## src/rtl/alu_pkg.sv

```systemverilog
// Shared ALU definitions: opcode map, flag bit positions and datapath width.
package alu_pkg;

  localparam int DATA_W = 16;

  localparam logic [2:0] OP_ADDU = 3'd0;
  localparam logic [2:0] OP_ADDS = 3'd1;
  localparam logic [2:0] OP_SUBU = 3'd2;
  localparam logic [2:0] OP_SUBS = 3'd3;
  localparam logic [2:0] OP_AND  = 3'd4;
  localparam logic [2:0] OP_OR   = 3'd5;
  localparam logic [2:0] OP_XOR  = 3'd6;
  localparam logic [2:0] OP_SHR  = 3'd7;

  localparam int FLG_C = 2;
  localparam int FLG_V = 1;
  localparam int FLG_Z = 0;

  function automatic logic carry_op(input logic [2:0] op);
    return (op == OP_ADDU) || (op == OP_SUBU);
  endfunction

  function automatic logic ovf_op(input logic [2:0] op);
    return (op == OP_ADDS) || (op == OP_SUBS);
  endfunction

endpackage

```

## src/rtl/alu_result_queue_sat_counter.sv

```systemverilog
// Saturating event counter; clear takes priority over increment.
module sat_counter #(
  parameter int CNT_W = 16
) (
  input  logic             clk,
  input  logic             reset,
  input  logic             inc,
  input  logic             clr,
  output logic [CNT_W-1:0] value
);

  logic [CNT_W-1:0] value_q, value_d;

  always_comb begin
    value_d = value_q;
    if (clr)
      value_d = '0;
    else if (inc && (value_q != '1))
      value_d = value_q + CNT_W'(1);
  end

  always_ff @(posedge clk or negedge reset) begin
    if (!reset)
      value_q <= '0;
    else
      value_q <= value_d;
  end

  assign value = value_q;

endmodule

```

## src/rtl/alu_result_queue.sv

```systemverilog
// FWFT result queue behind the ALU with carry/overflow/zero event counters.
module alu_result_queue #(
  parameter int DEPTH  = 4,
  parameter int DATA_W = alu_pkg::DATA_W,
  parameter int CNT_W  = 16
) (
  input  logic                     clk,
  input  logic                     reset,
  input  logic                     in_valid,
  output logic                     in_ready,
  input  logic [2:0]               in_opcode,
  input  logic [DATA_W-1:0]        in_result,
  input  logic                     in_carryout,
  input  logic                     in_overflow,
  input  logic                     in_zero,
  output logic                     out_valid,
  input  logic                     out_ready,
  output logic [2:0]               out_opcode,
  output logic [DATA_W-1:0]        out_result,
  output logic [2:0]               out_flags,
  input  logic                     flush,
  input  logic                     clear_stats,
  output logic [$clog2(DEPTH):0]   count,
  output logic [CNT_W-1:0]         carry_cnt,
  output logic [CNT_W-1:0]         ovf_cnt,
  output logic [CNT_W-1:0]         zero_cnt
);

  import alu_pkg::*;

  localparam int AW = $clog2(DEPTH);
  localparam int PW = AW + 1;
  localparam int EW = DATA_W + 6;

  logic [PW-1:0] wr_ptr_q, wr_ptr_d;
  logic [PW-1:0] rd_ptr_q, rd_ptr_d;
  logic [EW-1:0] mem_q [DEPTH];
  logic [EW-1:0] mem_d [DEPTH];
  logic [EW-1:0] head;
  logic [2:0]    in_flags;
  logic          full, empty, push, pop;

  assign full  = (wr_ptr_q[AW] != rd_ptr_q[AW]) &&
                 (wr_ptr_q[AW-1:0] == rd_ptr_q[AW-1:0]);
  assign empty = (wr_ptr_q == rd_ptr_q);

  assign in_ready  = !full && !flush;
  assign out_valid = !empty;
  assign push      = in_valid && in_ready;
  assign pop       = out_valid && out_ready;
  assign count     = wr_ptr_q - rd_ptr_q;

  always_comb begin
    in_flags        = '0;
    in_flags[FLG_C] = in_carryout;
    in_flags[FLG_V] = in_overflow;
    in_flags[FLG_Z] = in_zero;
  end

  // Flush resets both pointers and masks any pop in the same cycle.
  always_comb begin
    wr_ptr_d = wr_ptr_q;
    rd_ptr_d = rd_ptr_q;
    if (flush) begin
      wr_ptr_d = '0;
      rd_ptr_d = '0;
    end else begin
      if (push) wr_ptr_d = wr_ptr_q + PW'(1);
      if (pop)  rd_ptr_d = rd_ptr_q + PW'(1);
    end
  end

  always_comb begin
    mem_d = mem_q;
    if (push)
      mem_d[wr_ptr_q[AW-1:0]] = {in_opcode, in_result, in_flags};
  end

  always_ff @(posedge clk or negedge reset) begin
    if (!reset) begin
      wr_ptr_q <= '0;
      rd_ptr_q <= '0;
      for (int i = 0; i < DEPTH; i++)
        mem_q[i] <= '0;
    end else begin
      wr_ptr_q <= wr_ptr_d;
      rd_ptr_q <= rd_ptr_d;
      mem_q    <= mem_d;
    end
  end

  assign head       = out_valid ? mem_q[rd_ptr_q[AW-1:0]] : '0;
  assign out_opcode = head[EW-1 -: 3];
  assign out_result = head[3 +: DATA_W];
  assign out_flags  = head[2:0];

  sat_counter #(.CNT_W(CNT_W)) u_carry (
    .clk   (clk),
    .reset (reset),
    .inc   (push && in_carryout && carry_op(in_opcode)),
    .clr   (clear_stats),
    .value (carry_cnt)
  );

  sat_counter #(.CNT_W(CNT_W)) u_ovf (
    .clk   (clk),
    .reset (reset),
    .inc   (push && in_overflow && ovf_op(in_opcode)),
    .clr   (clear_stats),
    .value (ovf_cnt)
  );

  sat_counter #(.CNT_W(CNT_W)) u_zero (
    .clk   (clk),
    .reset (reset),
    .inc   (push && in_zero),
    .clr   (clear_stats),
    .value (zero_cnt)
  );

endmodule

```

## config.mk

```make
export PLATFORM = ihp-sg13g2
export DESIGN_NAME = alu_result_queue
export DESIGN_NICKNAME = d
export VERILOG_FILES = /design/src/rtl/alu_pkg.sv /design/src/rtl/alu_result_queue_sat_counter.sv /design/src/rtl/alu_result_queue.sv
export SDC_FILE = /design/constraint.sdc
export NUM_CORES = 1
export LEC_CHECK = 0
export BUFFER_PORTS_ARGS = -buffer_cell sg13g2_buf_4
export CAP_MARGIN = 30
export CORE_ASPECT_RATIO = 0.7
export CORE_MARGIN = 20
export CORE_UTILIZATION = 35
export DETAILED_ROUTE_END_ITERATION = 6
export GPL_TIMING_DRIVEN = 0
export SETUP_SLACK_MARGIN = 0.15
export SYNTH_ARGS = -nofsm -noshare
export SYNTH_HDL_FRONTEND = slang
export SYNTH_HIERARCHICAL = 1
export SYNTH_SLANG_ARGS = --single-unit
```

## constraint.sdc

```tcl
create_clock -name clk -period 4.96 [get_ports clk]
set_input_delay 0.496 -clock clk [delete_from_list [all_inputs] [get_ports clk]]
set_output_delay 0.496 -clock clk [all_outputs]
set_load 0.05 [all_outputs]
```

==> results.json, run 1 <==
{
  "maxSlewViolCount": 0,
  "dp_hpwl_um": 19300,
  "drv_fanout": 1,
  "slowest_stage": "buf_1",
  "yosysWarningCount": 6,
  "grt_pass1_wl_um": 38600,
  "portBuffers": 101,
  "cts_sinks": 142,
  "finalWeightedCongestion": 0.520,
  "track_usage_pct": 6.34,
  "totalWireLength_um": 25400,
  "path_clk_slew_ns": 0.03,
  "routed_via_density": 6.27,
  "relSlewSlack_pct": 77.1,
  "endpoint_kind": "output port",
  "layout.nets": 804,
  "synth_area_per_cell_um2": 21.9,
  "status": "finished, violations left",
  "drc": 0,
  "ios": 103,
  "slowest_delay_ns": 0.38,
  "syn-num-nets": 604,
  "die-area_mm2": 0.0531,
  "yosysSeqAreaShare_pct": 55.1,
  "wl_metal2_um": 13000,
  "synthesis.area_mm2": 0.0126,
  "fp.dieH_um": 199,
  "crit_family": "buffers and inverters",
  "route.vias.total": 4942,
  "path_class": "reg -> out",
  "ys.flop_type": "dfrbpq_1",
  "worst_pin_slew_ns": 0.575,
  "drv_cap": 0,
  "clk_latency_ns": 0.37,
  "postCtsSetupBuffers": 0,
  "start_kind": "flop",
  "grt_max_degree": 17,
  "taps": 0,
  "required_ns": 4.46,
  "setup_viol": 0,
  "period_needed_ns": 2.54,
  "placed_area_mm2": 0.0144,
  "mostFrequentLayoutCell": "dfrbpq_1",
  "drtIter0Drc": 186,
  "die_x_um": 267,
  "htree_levels": 5,
  "stdcell_area_mm2": 0.0160,
  "rows": 41,
  "cts_root_buffer": "buf_8",
  "cts_resized": 0,
  "yosys_register_bits": 142,
  "hp-class": "reg -> reg",
  "avgRoutedWirePerCell_um": 32.2,
  "antenna_cells": 0,
  "hold_viol_final": 0,
  "drive_gt1_share_pct": 22.3,
  "arrival_ns": 2.04,
  "fmax_ghz": 0.394,
  "syn_inst": 576,
  "cts_tree": "built",
  "clock_skew_ns": 0.00374,
  "crit_chain": "buf_2, buf_1, buf_2, buf_1, mux4_1, and2_1, buf_4",
  "layout_common_cells": "142 x dfrbpq_1, 103 x buf_4, 91 x mux2_1, 56 x buf_1, 52 x a21oi_1",
  "failed_checks": "fanout limit",
  "core_area_mm2": 0.0351,
  "critical_path_buf_inv_count": 5,
  "postCtsHoldBufs": 0,
  "synth_cell_type_count": 32,
  "worst-path-max-fanout": 8,
  "cts_buffers": 49,
  "initial_core_util_pct": 36.0,
  "powerDensity_mw_per_mm2": 227,
  "min_period_over_period_pct": 51.1,
  "grt_setup_unrepaired": "false",
  "leakage_nw": 1320,
  "vdd.ir_drop.worst_uv": 4420,
  "drtAntennaViolNets": 0,
  "antenna_found_initial": 0,
  "grt_overflow": 0,
  "grt_pass1_vias": 5380,
  "setup_tns_ns": 0,
  "drt_pass1_iterations": 4,
  "metal3_length_um": 12300,
  "area_growth_pct": 26.9,
  "cts_max_path_buffers": 3,
  "wl_metal4_um": 84
}
[worst paths after layout]
path / to / cells after the start / start / slack [ns]
max in group asynchronous: u_ovf/value[14] / 5 / reset / 3.62
hold reg to reg: u_ovf/value[11] / 2 / u_ovf/value[11] / 0.29
setup reg to reg: u_carry/value[13] / 7 / wr_ptr_q[1] / 2.69
setup / recovery: out_result[11] / 7 / rd_ptr_q[0] / 2.42
min in group asynchronous: mem_q[6] / 3 / reset / 0.70
hold / removal: u_ovf/value[11] / 2 / u_ovf/value[11] / 0.29
[report_power, final]
| group | internal, W | total, W | switching (W) |
|---|---|---|---|
| logic | 0.000230 | 0.000440 | 0.000210 |
| registers | 0.00177 | 0.00183 | 0.0000566 |
| clock network | 0.000963 | 0.00138 | 0.000413 |
| total | 0.00296 | 0.00364 | 0.000680 |
[cell usage after synthesis (2+ instances only)]
library cell / instances / area share [%]
a21o_1: 2 / 0.20
a21oi_1: 52 / 3.7
a221oi_1: 3 / 0.34
and2_1: 25 / 1.8
and3_1: 7 / 0.70
and4_1: 14 / 1.6
buf_1: 8 / 0.46
buf_2: 6 / 0.43
buf_4: 2 / 0.23
buf_8: 10 / 1.9
dfrbpq_1: 142 / 55
inv_1: 22 / 0.95
inv_2: 2 / 0.11
mux2_1: 91 / 13
mux4_1: 22 / 6.6
nand2_1: 18 / 1.0
nand2b_1: 2 / 0.14
nand3_1: 19 / 1.4
nand3b_1: 2 / 0.20
nand4_1: 12 / 1.0
nor2_1: 21 / 1.2
nor2b_1: 17 / 1.2
nor3_1: 37 / 2.7
nor4_1: 3 / 0.26
nor4_2: 5 / 0.86
o21ai_1: 15 / 1.1
or2_1: 6 / 0.43
or3_1: 2 / 0.20
xnor2_1: 5 / 0.57
xor2_1: 2 / 0.23
[per-layer routing]
layer   global-route usage [%]  share of wire [%]
Metal4                       0               0.33
Metal2                    14.2                 51
Metal5                       0                  0
Metal3                    11.4                 49
[flip-flops by register name, summed over array words and instances, names as in the netlist]
signal         flops
u_carry/value     16
u_zero/value      16
rd_ptr_q           3
u_ovf/value       16
wr_ptr_q           3
mem_q             88
[final cells by class]
class / count / area (um^2)
Buffer: 26 / 377
Clock buffer: 49 / 1500
Clock inverter: 14 / 76.2
Fill cell: 1984 / 19100
Inverter: 24 / 134
Multi-Input combinational cell: 384 / 5160
Sequential cell: 142 / 6960
Timing Repair Buffer: 149 / 1810
[cells by family (layout without fill, tap and decap cells)]
kind of cell | Yosys count | after routing | synth area share (%)
flip-flops | 142 | 142 | 55.1
multiplexers | 113 | 113 | 19.7
AND/OR/NAND/NOR | 192 | 192 | 15.0
buffers and inverters | 50 | 262 | 4.05
XOR/XNOR | 7 | 7 | 0.805
AO/OA/AOI/OAI | 72 | 72 | 5.36
[stage by stage]
stage	power, W	instances	utilization (%)	hold slack [ns]	setup slack (ns)
2_1_floorplan	0.00212	576	-	0.299	2.96
3_3_place_gp	0.00227	677	40.1	0.290	2.36
3_5_place_dp	0.00228	725	41.1	0.291	2.24
4_1_cts	0.00367	788	45.6	0.299	2.37
5_1_grt	0.00376	788	45.6	0.305	2.29
6_report	0.00364	788	45.6	0.294	2.42
[worst reg2reg max path: stages, from the launching register on]
cell	delay, ns
dfrbpq_1	0.20
xor2_1	0.22
nor3_2	0.15
nor4_1	0.48
nand3_1	0.36
nor4_2	0.35
and3_1	0.21
mux2_1	0.16
Power figures use the tool's default switching activity.
==> run 2: changes to the inputs <==
- clock period: 4.96 -> 2.65 ns (I/O delays scaled with it)
==> run 2 against run 1 <==
Compared with the run above:
- the run still ends with fanout limit unresolved
- die area did not move
- critical endpoint unchanged
- critical path depth did not move
- largest power group unchanged
- sequential cell count did not move
- clock power rose by 87%
==> results.json, run 2 (synthesis results as in run 1) <==
{
  "status": "finished, violations left",
  "failed_checks": "fanout limit",
  "clock_skew_ns": 0.00499,
  "dp_hpwl_um": 19300,
  "die-area_mm2": 0.0531,
  "path_clk_slew_ns": 0.02,
  "hp-start": "in_result[7]",
  "taps": 0,
  "antenna_found_initial": 0,
  "drc": 0,
  "hp-class": "in -> reg",
  "mostFrequentLayoutCell": "dfrbpq_1",
  "grt_overflow": 0,
  "path_class": "reg -> out",
  "portBuffers": 101,
  "drv_fanout": 1,
  "critical_path_buf_inv_count": 5,
  "area_growth_pct": 27.1,
  "drt_pass1_iterations": 4,
  "placed_area_mm2": 0.0144,
  "powerDensity_mw_per_mm2": 425,
  "start_kind": "flop",
  "drv_cap": 0,
  "drive_gt1_share_pct": 22.6,
  "fill_cells": 1982,
  "leakage_nw": 1320,
  "maxSlewViolCount": 0,
  "clk_latency_ns": 0.37,
  "routed_via_density": 6.25,
  "postCtsSetupBuffers": 0,
  "totalWireLength_um": 25400,
  "ff2ff_path_depth": 7,
  "cts_buffers": 49,
  "track_usage_pct": 6.34,
  "r2r_end": "u_carry/value[13]",
  "rr_startpoint": "wr_ptr_q[1]",
  "fmax_ghz": 0.435,
  "crit_chain": "buf_2, buf_1, buf_2, buf_1, mux4_1, and2_1, buf_4",
  "required_ns": 2.38,
  "slowest_delay_ns": 0.38,
  "arrival_ns": 2.04,
  "setup_tns_ns": 0,
  "finalWeightedCongestion": 0.520,
  "slowest_stage": "buf_1",
  "htree_levels": 5,
  "whs_ns": 0.102,
  "setup_viol": 0,
  "holdPathStages": 2,
  "die_x_um": 267,
  "initial_core_util_pct": 36.0,
  "min_period_over_period_pct": 86.8,
  "cts_max_path_buffers": 3,
  "vdd.ir_drop.worst_uv": 8270,
  "regMostFlops": "mem_q",
  "cts_tree": "built",
  "metal3_length_um": 12300,
  "route.vias.total": 4922,
  "endpoint_kind": "output port",
  "grt_pass1_wl_um": 38600,
  "grt_setup_unrepaired": "false",
  "regArea_mm2": 0.00696,
  "wl_metal4_um": 85,
  "grt_max_degree": 17,
  "cts_sinks": 142,
  "relSlewSlack_pct": 82.2,
  "largest_reg_flops": 88,
  "crit_family": "buffers and inverters",
  "hold_viol_final": 0,
  "worst_pin_slew_ns": 0.447,
  "hold_end": "mem_q[32]",
  "rows": 41,
  "cts_root_buffer": "buf_8",
  "layout_common_cells": "142 x dfrbpq_1, 103 x buf_4, 91 x mux2_1, 56 x buf_1, 52 x a21oi_1",
  "period_needed_ns": 2.30,
  "ios": 103,
  "wl_metal2_um": 13000,
  "multi_input_area_mm2": 0.00518,
  "fp.dieH_um": 199,
  "core_area_mm2": 0.0351,
  "worst-path-max-fanout": 8,
  "stdcell_area_mm2": 0.0160,
  "grt_pass1_vias": 5380,
  "drtAntennaViolNets": 0,
  "avgRoutedWirePerCell_um": 32.2,
  "drtIter0Drc": 171,
  "antenna_cells": 0,
  "ff2ff_setup_slack_ns": 0.59,
  "layout.nets": 804
}
[run 2: stage by stage]
step           total power [W]  util [%]  setup WS, ns  std cells
2_1_floorplan          0.00396         -         0.784        576
3_3_place_gp           0.00424      40.1         0.278        677
3_5_place_dp           0.00428      41.1         0.163        725
4_1_cts                0.00687      45.6         0.294        788
5_1_grt                0.00704      45.7         0.208        788
6_report               0.00682      45.7         0.350        788
[run 2: worst max path at each step]
stage	start	endpoint	slack [ns]	cells past startpoint
finish	rd_ptr_q[0]	out_result[11]	0.35	7
global route	rd_ptr_q[0]	out_result[10]	0.21	7
CTS	rd_ptr_q[0]	out_result[13]	0.29	7
detailed placement	flush	u_ovf/value[13]	0.16	10
global placement	flush	u_ovf/value[13]	0.28	9
floorplan	wr_ptr_q[0]	u_carry/value[13]	0.78	9
[run 2: routing by layer]
metal / vias to the layer above / GRT usage (%) / part of all wire (%)
Metal1: 2660 / - / -
Metal2: 2239 / 14.2 / 51
Metal3: 23 / 11.4 / 48
Metal4: 0 / 0 / 0.33
Metal5: - / 0 / 0
[run 2: timing repair]
item | CTS | global route
setup endpoints to repair | 0 | 4
hold buffers | 0 | 0
resized for setup | 0 | 2
[run 2: power breakdown]
group | internal (W) | switching, W | total (W)
clock network | 0.00180 | 0.000775 | 0.00258
registers | 0.00331 | 0.000105 | 0.00342
logic | 0.000431 | 0.000394 | 0.000825
[run 2: layout make-up]
type	count	area share [%]
clock buffers	49	9.38
clock inverters	14	0.475
inverters	24	0.837
flip-flops and latches	142	43.4
multi-input cells	384	32.3
plain buffers	26	2.35
repair buffers	149	11.3
[run 2: worst register-to-register path, delay by kind of cell (launching register included)]
family | cells | stage delay [ns]
mux | 1 | 0.16
xor+xnor | 1 | 0.22
simple gates | 5 | 1.36
flops | 1 | 0.20
==> run 3: changes to the inputs <==
- CTS_CLUSTER_SIZE: not set -> 7
- RECOVER_POWER: not set -> 25
==> run 3 against run 2 <==
Compared with the run above:
- the flow still finishes with violations (fanout limit)
- sequential cell count unchanged
- first-iteration DRC count up 6.4%
- sequential share of layout area up 0.059 points
- largest cell class unchanged
==> results.json, run 3 (synthesis results as in run 1) <==
{
  "portBuffers": 101,
  "finalWeightedCongestion": 0.520,
  "leakage_nw": 1320,
  "powerDensity_mw_per_mm2": 426,
  "taps": 0,
  "fmax_ghz": 0.434,
  "drive_gt1_share_pct": 22.1,
  "cts_sinks": 142,
  "status": "finished, violations left",
  "slowest_delay_ns": 0.39,
  "drc": 0,
  "layout.nets": 804,
  "setup_viol": 0,
  "grt_pass1_wl_um": 38600,
  "required_ns": 2.38,
  "drtAntennaViolNets": 0,
  "relSlewSlack_pct": 82.0,
  "htree_levels": 5,
  "antenna_found_initial": 0,
  "hp-class": "in -> reg",
  "use_metal3_pct": 11.4,
  "setup_tns_ns": 0,
  "antenna_cells": 0,
  "metal3_length_um": 12300,
  "maxSlewViolCount": 0,
  "design_power_total_w": 0.00682,
  "crit_chain": "buf_2, buf_1, buf_2, buf_1, mux4_1, and2_1, buf_4",
  "postCtsHoldBufs": 0,
  "track_usage_pct": 6.34,
  "area_growth_pct": 26.9,
  "cts_root_buffer": "buf_8",
  "route.vias.total": 4942,
  "path_class": "reg -> out",
  "endpoint_kind": "output port",
  "worst-path-max-fanout": 8,
  "crit_family": "buffers and inverters",
  "postCtsSetupBuffers": 0,
  "critical_path_buf_inv_count": 5,
  "grt_max_degree": 17,
  "worst_pin_slew_ns": 0.452,
  "grt_pass1_vias": 5380,
  "metal2_usage_pct": 14.2,
  "vdd.ir_drop.worst_uv": 8270,
  "avgRoutedWirePerCell_um": 32.2,
  "path_clk_slew_ns": 0.02,
  "cts_buffers": 49,
  "layout_common_cells": "142 x dfrbpq_1, 99 x buf_4, 91 x mux2_1, 59 x buf_1, 52 x a21oi_1",
  "cts_max_path_buffers": 3,
  "cts_tree": "built",
  "regArea_mm2": 0.00696,
  "clk_latency_ns": 0.37,
  "ios": 103,
  "grt-busiest-layer": "Metal2",
  "die-area_mm2": 0.0531,
  "core_area_mm2": 0.0351,
  "regMostFlops": "mem_q",
  "setup_ws_ns": 0.344,
  "initial_core_util_pct": 36.0,
  "grtUsagemetal4_pct": 0,
  "failed_checks": "fanout limit",
  "start_kind": "flop",
  "drt_pass1_iterations": 4,
  "clock_skew_ns": 0.00502,
  "pre_cts_slack_ns": 0.163,
  "arrival_ns": 2.04,
  "routed_via_density": 6.27,
  "hold_viol_final": 0,
  "grt_setup_unrepaired": "false",
  "multi_input_area_mm2": 0.00518,
  "mostFrequentLayoutCell": "dfrbpq_1",
  "placed_area_mm2": 0.0144,
  "die_x_um": 267,
  "cts_resized": 0,
  "wl_metal4_um": 121,
  "fill_cells": 1985,
  "slowest_stage": "buf_1",
  "largest_reg_flops": 88,
  "drv_cap": 0,
  "fp.dieH_um": 199,
  "grt_overflow": 0,
  "wl_metal2_um": 12900,
  "stdcell_area_mm2": 0.0160,
  "dp_hpwl_um": 19300,
  "rows": 41,
  "totalWireLength_um": 25400,
  "drtIter0Drc": 182,
  "min_period_over_period_pct": 87.0,
  "period_needed_ns": 2.31,
  "drv_fanout": 1
}
[run 3: changes by cell type in the layout (fill, tap and decap cells not counted), sizes merged]
cell	delta
dlygate4sd2	+1
buf	-1
[run 3: final cells by class]
class                      instances  share of cell area [%]
sequential                       142                    43.4
multi-input combinational        384                    32.3
timing repair buffer             149                    11.2
clock buffer                      49                    9.39
buffer                            26                    2.36
inverter                          24                   0.838
clock inverter                    14                   0.476
[run 3: stage by stage]
stage | hold WS (ns) | instances | utilization [%]
6_report | 0.102 | 788 | 45.6
5_1_grt | 0.0737 | 788 | 45.6
4_1_cts | 0.0779 | 788 | 45.6
3_5_place_dp | 0.291 | 725 | 41.1
3_3_place_gp | 0.290 | 677 | 40.1
2_1_floorplan | 0.299 | 576 | -
[run 3: routing by layer]
metal   vias to the layer above  part of all wire, %
Metal5                        -                    0
Metal4                        0                 0.48
Metal3                       23                   49
Metal2                     2259                   51
Metal1                     2660                    -
[run 3: power breakdown]
| group | internal, W | switching [W] |
|---|---|---|
| Combinational | 0.000430 | 0.000394 |
| Clock | 0.00180 | 0.000773 |
| Sequential | 0.00331 | 0.000105 |
| Total | 0.00554 | 0.00127 |
[run 3: worst paths after layout]
check	start	endpoint	slack [ns]	depth (start not counted)
min reg2reg	u_ovf/value[11]	u_ovf/value[11]	0.29	2
min in group asynchronous	reset	mem_q[6]	0.58	3
max	rd_ptr_q[0]	out_result[11]	0.34	7
max in group asynchronous	reset	u_ovf/value[14]	1.43	5
max reg2reg	wr_ptr_q[1]	u_carry/value[13]	0.59	7
min	in_result[6]	mem_q[9]	0.10	2
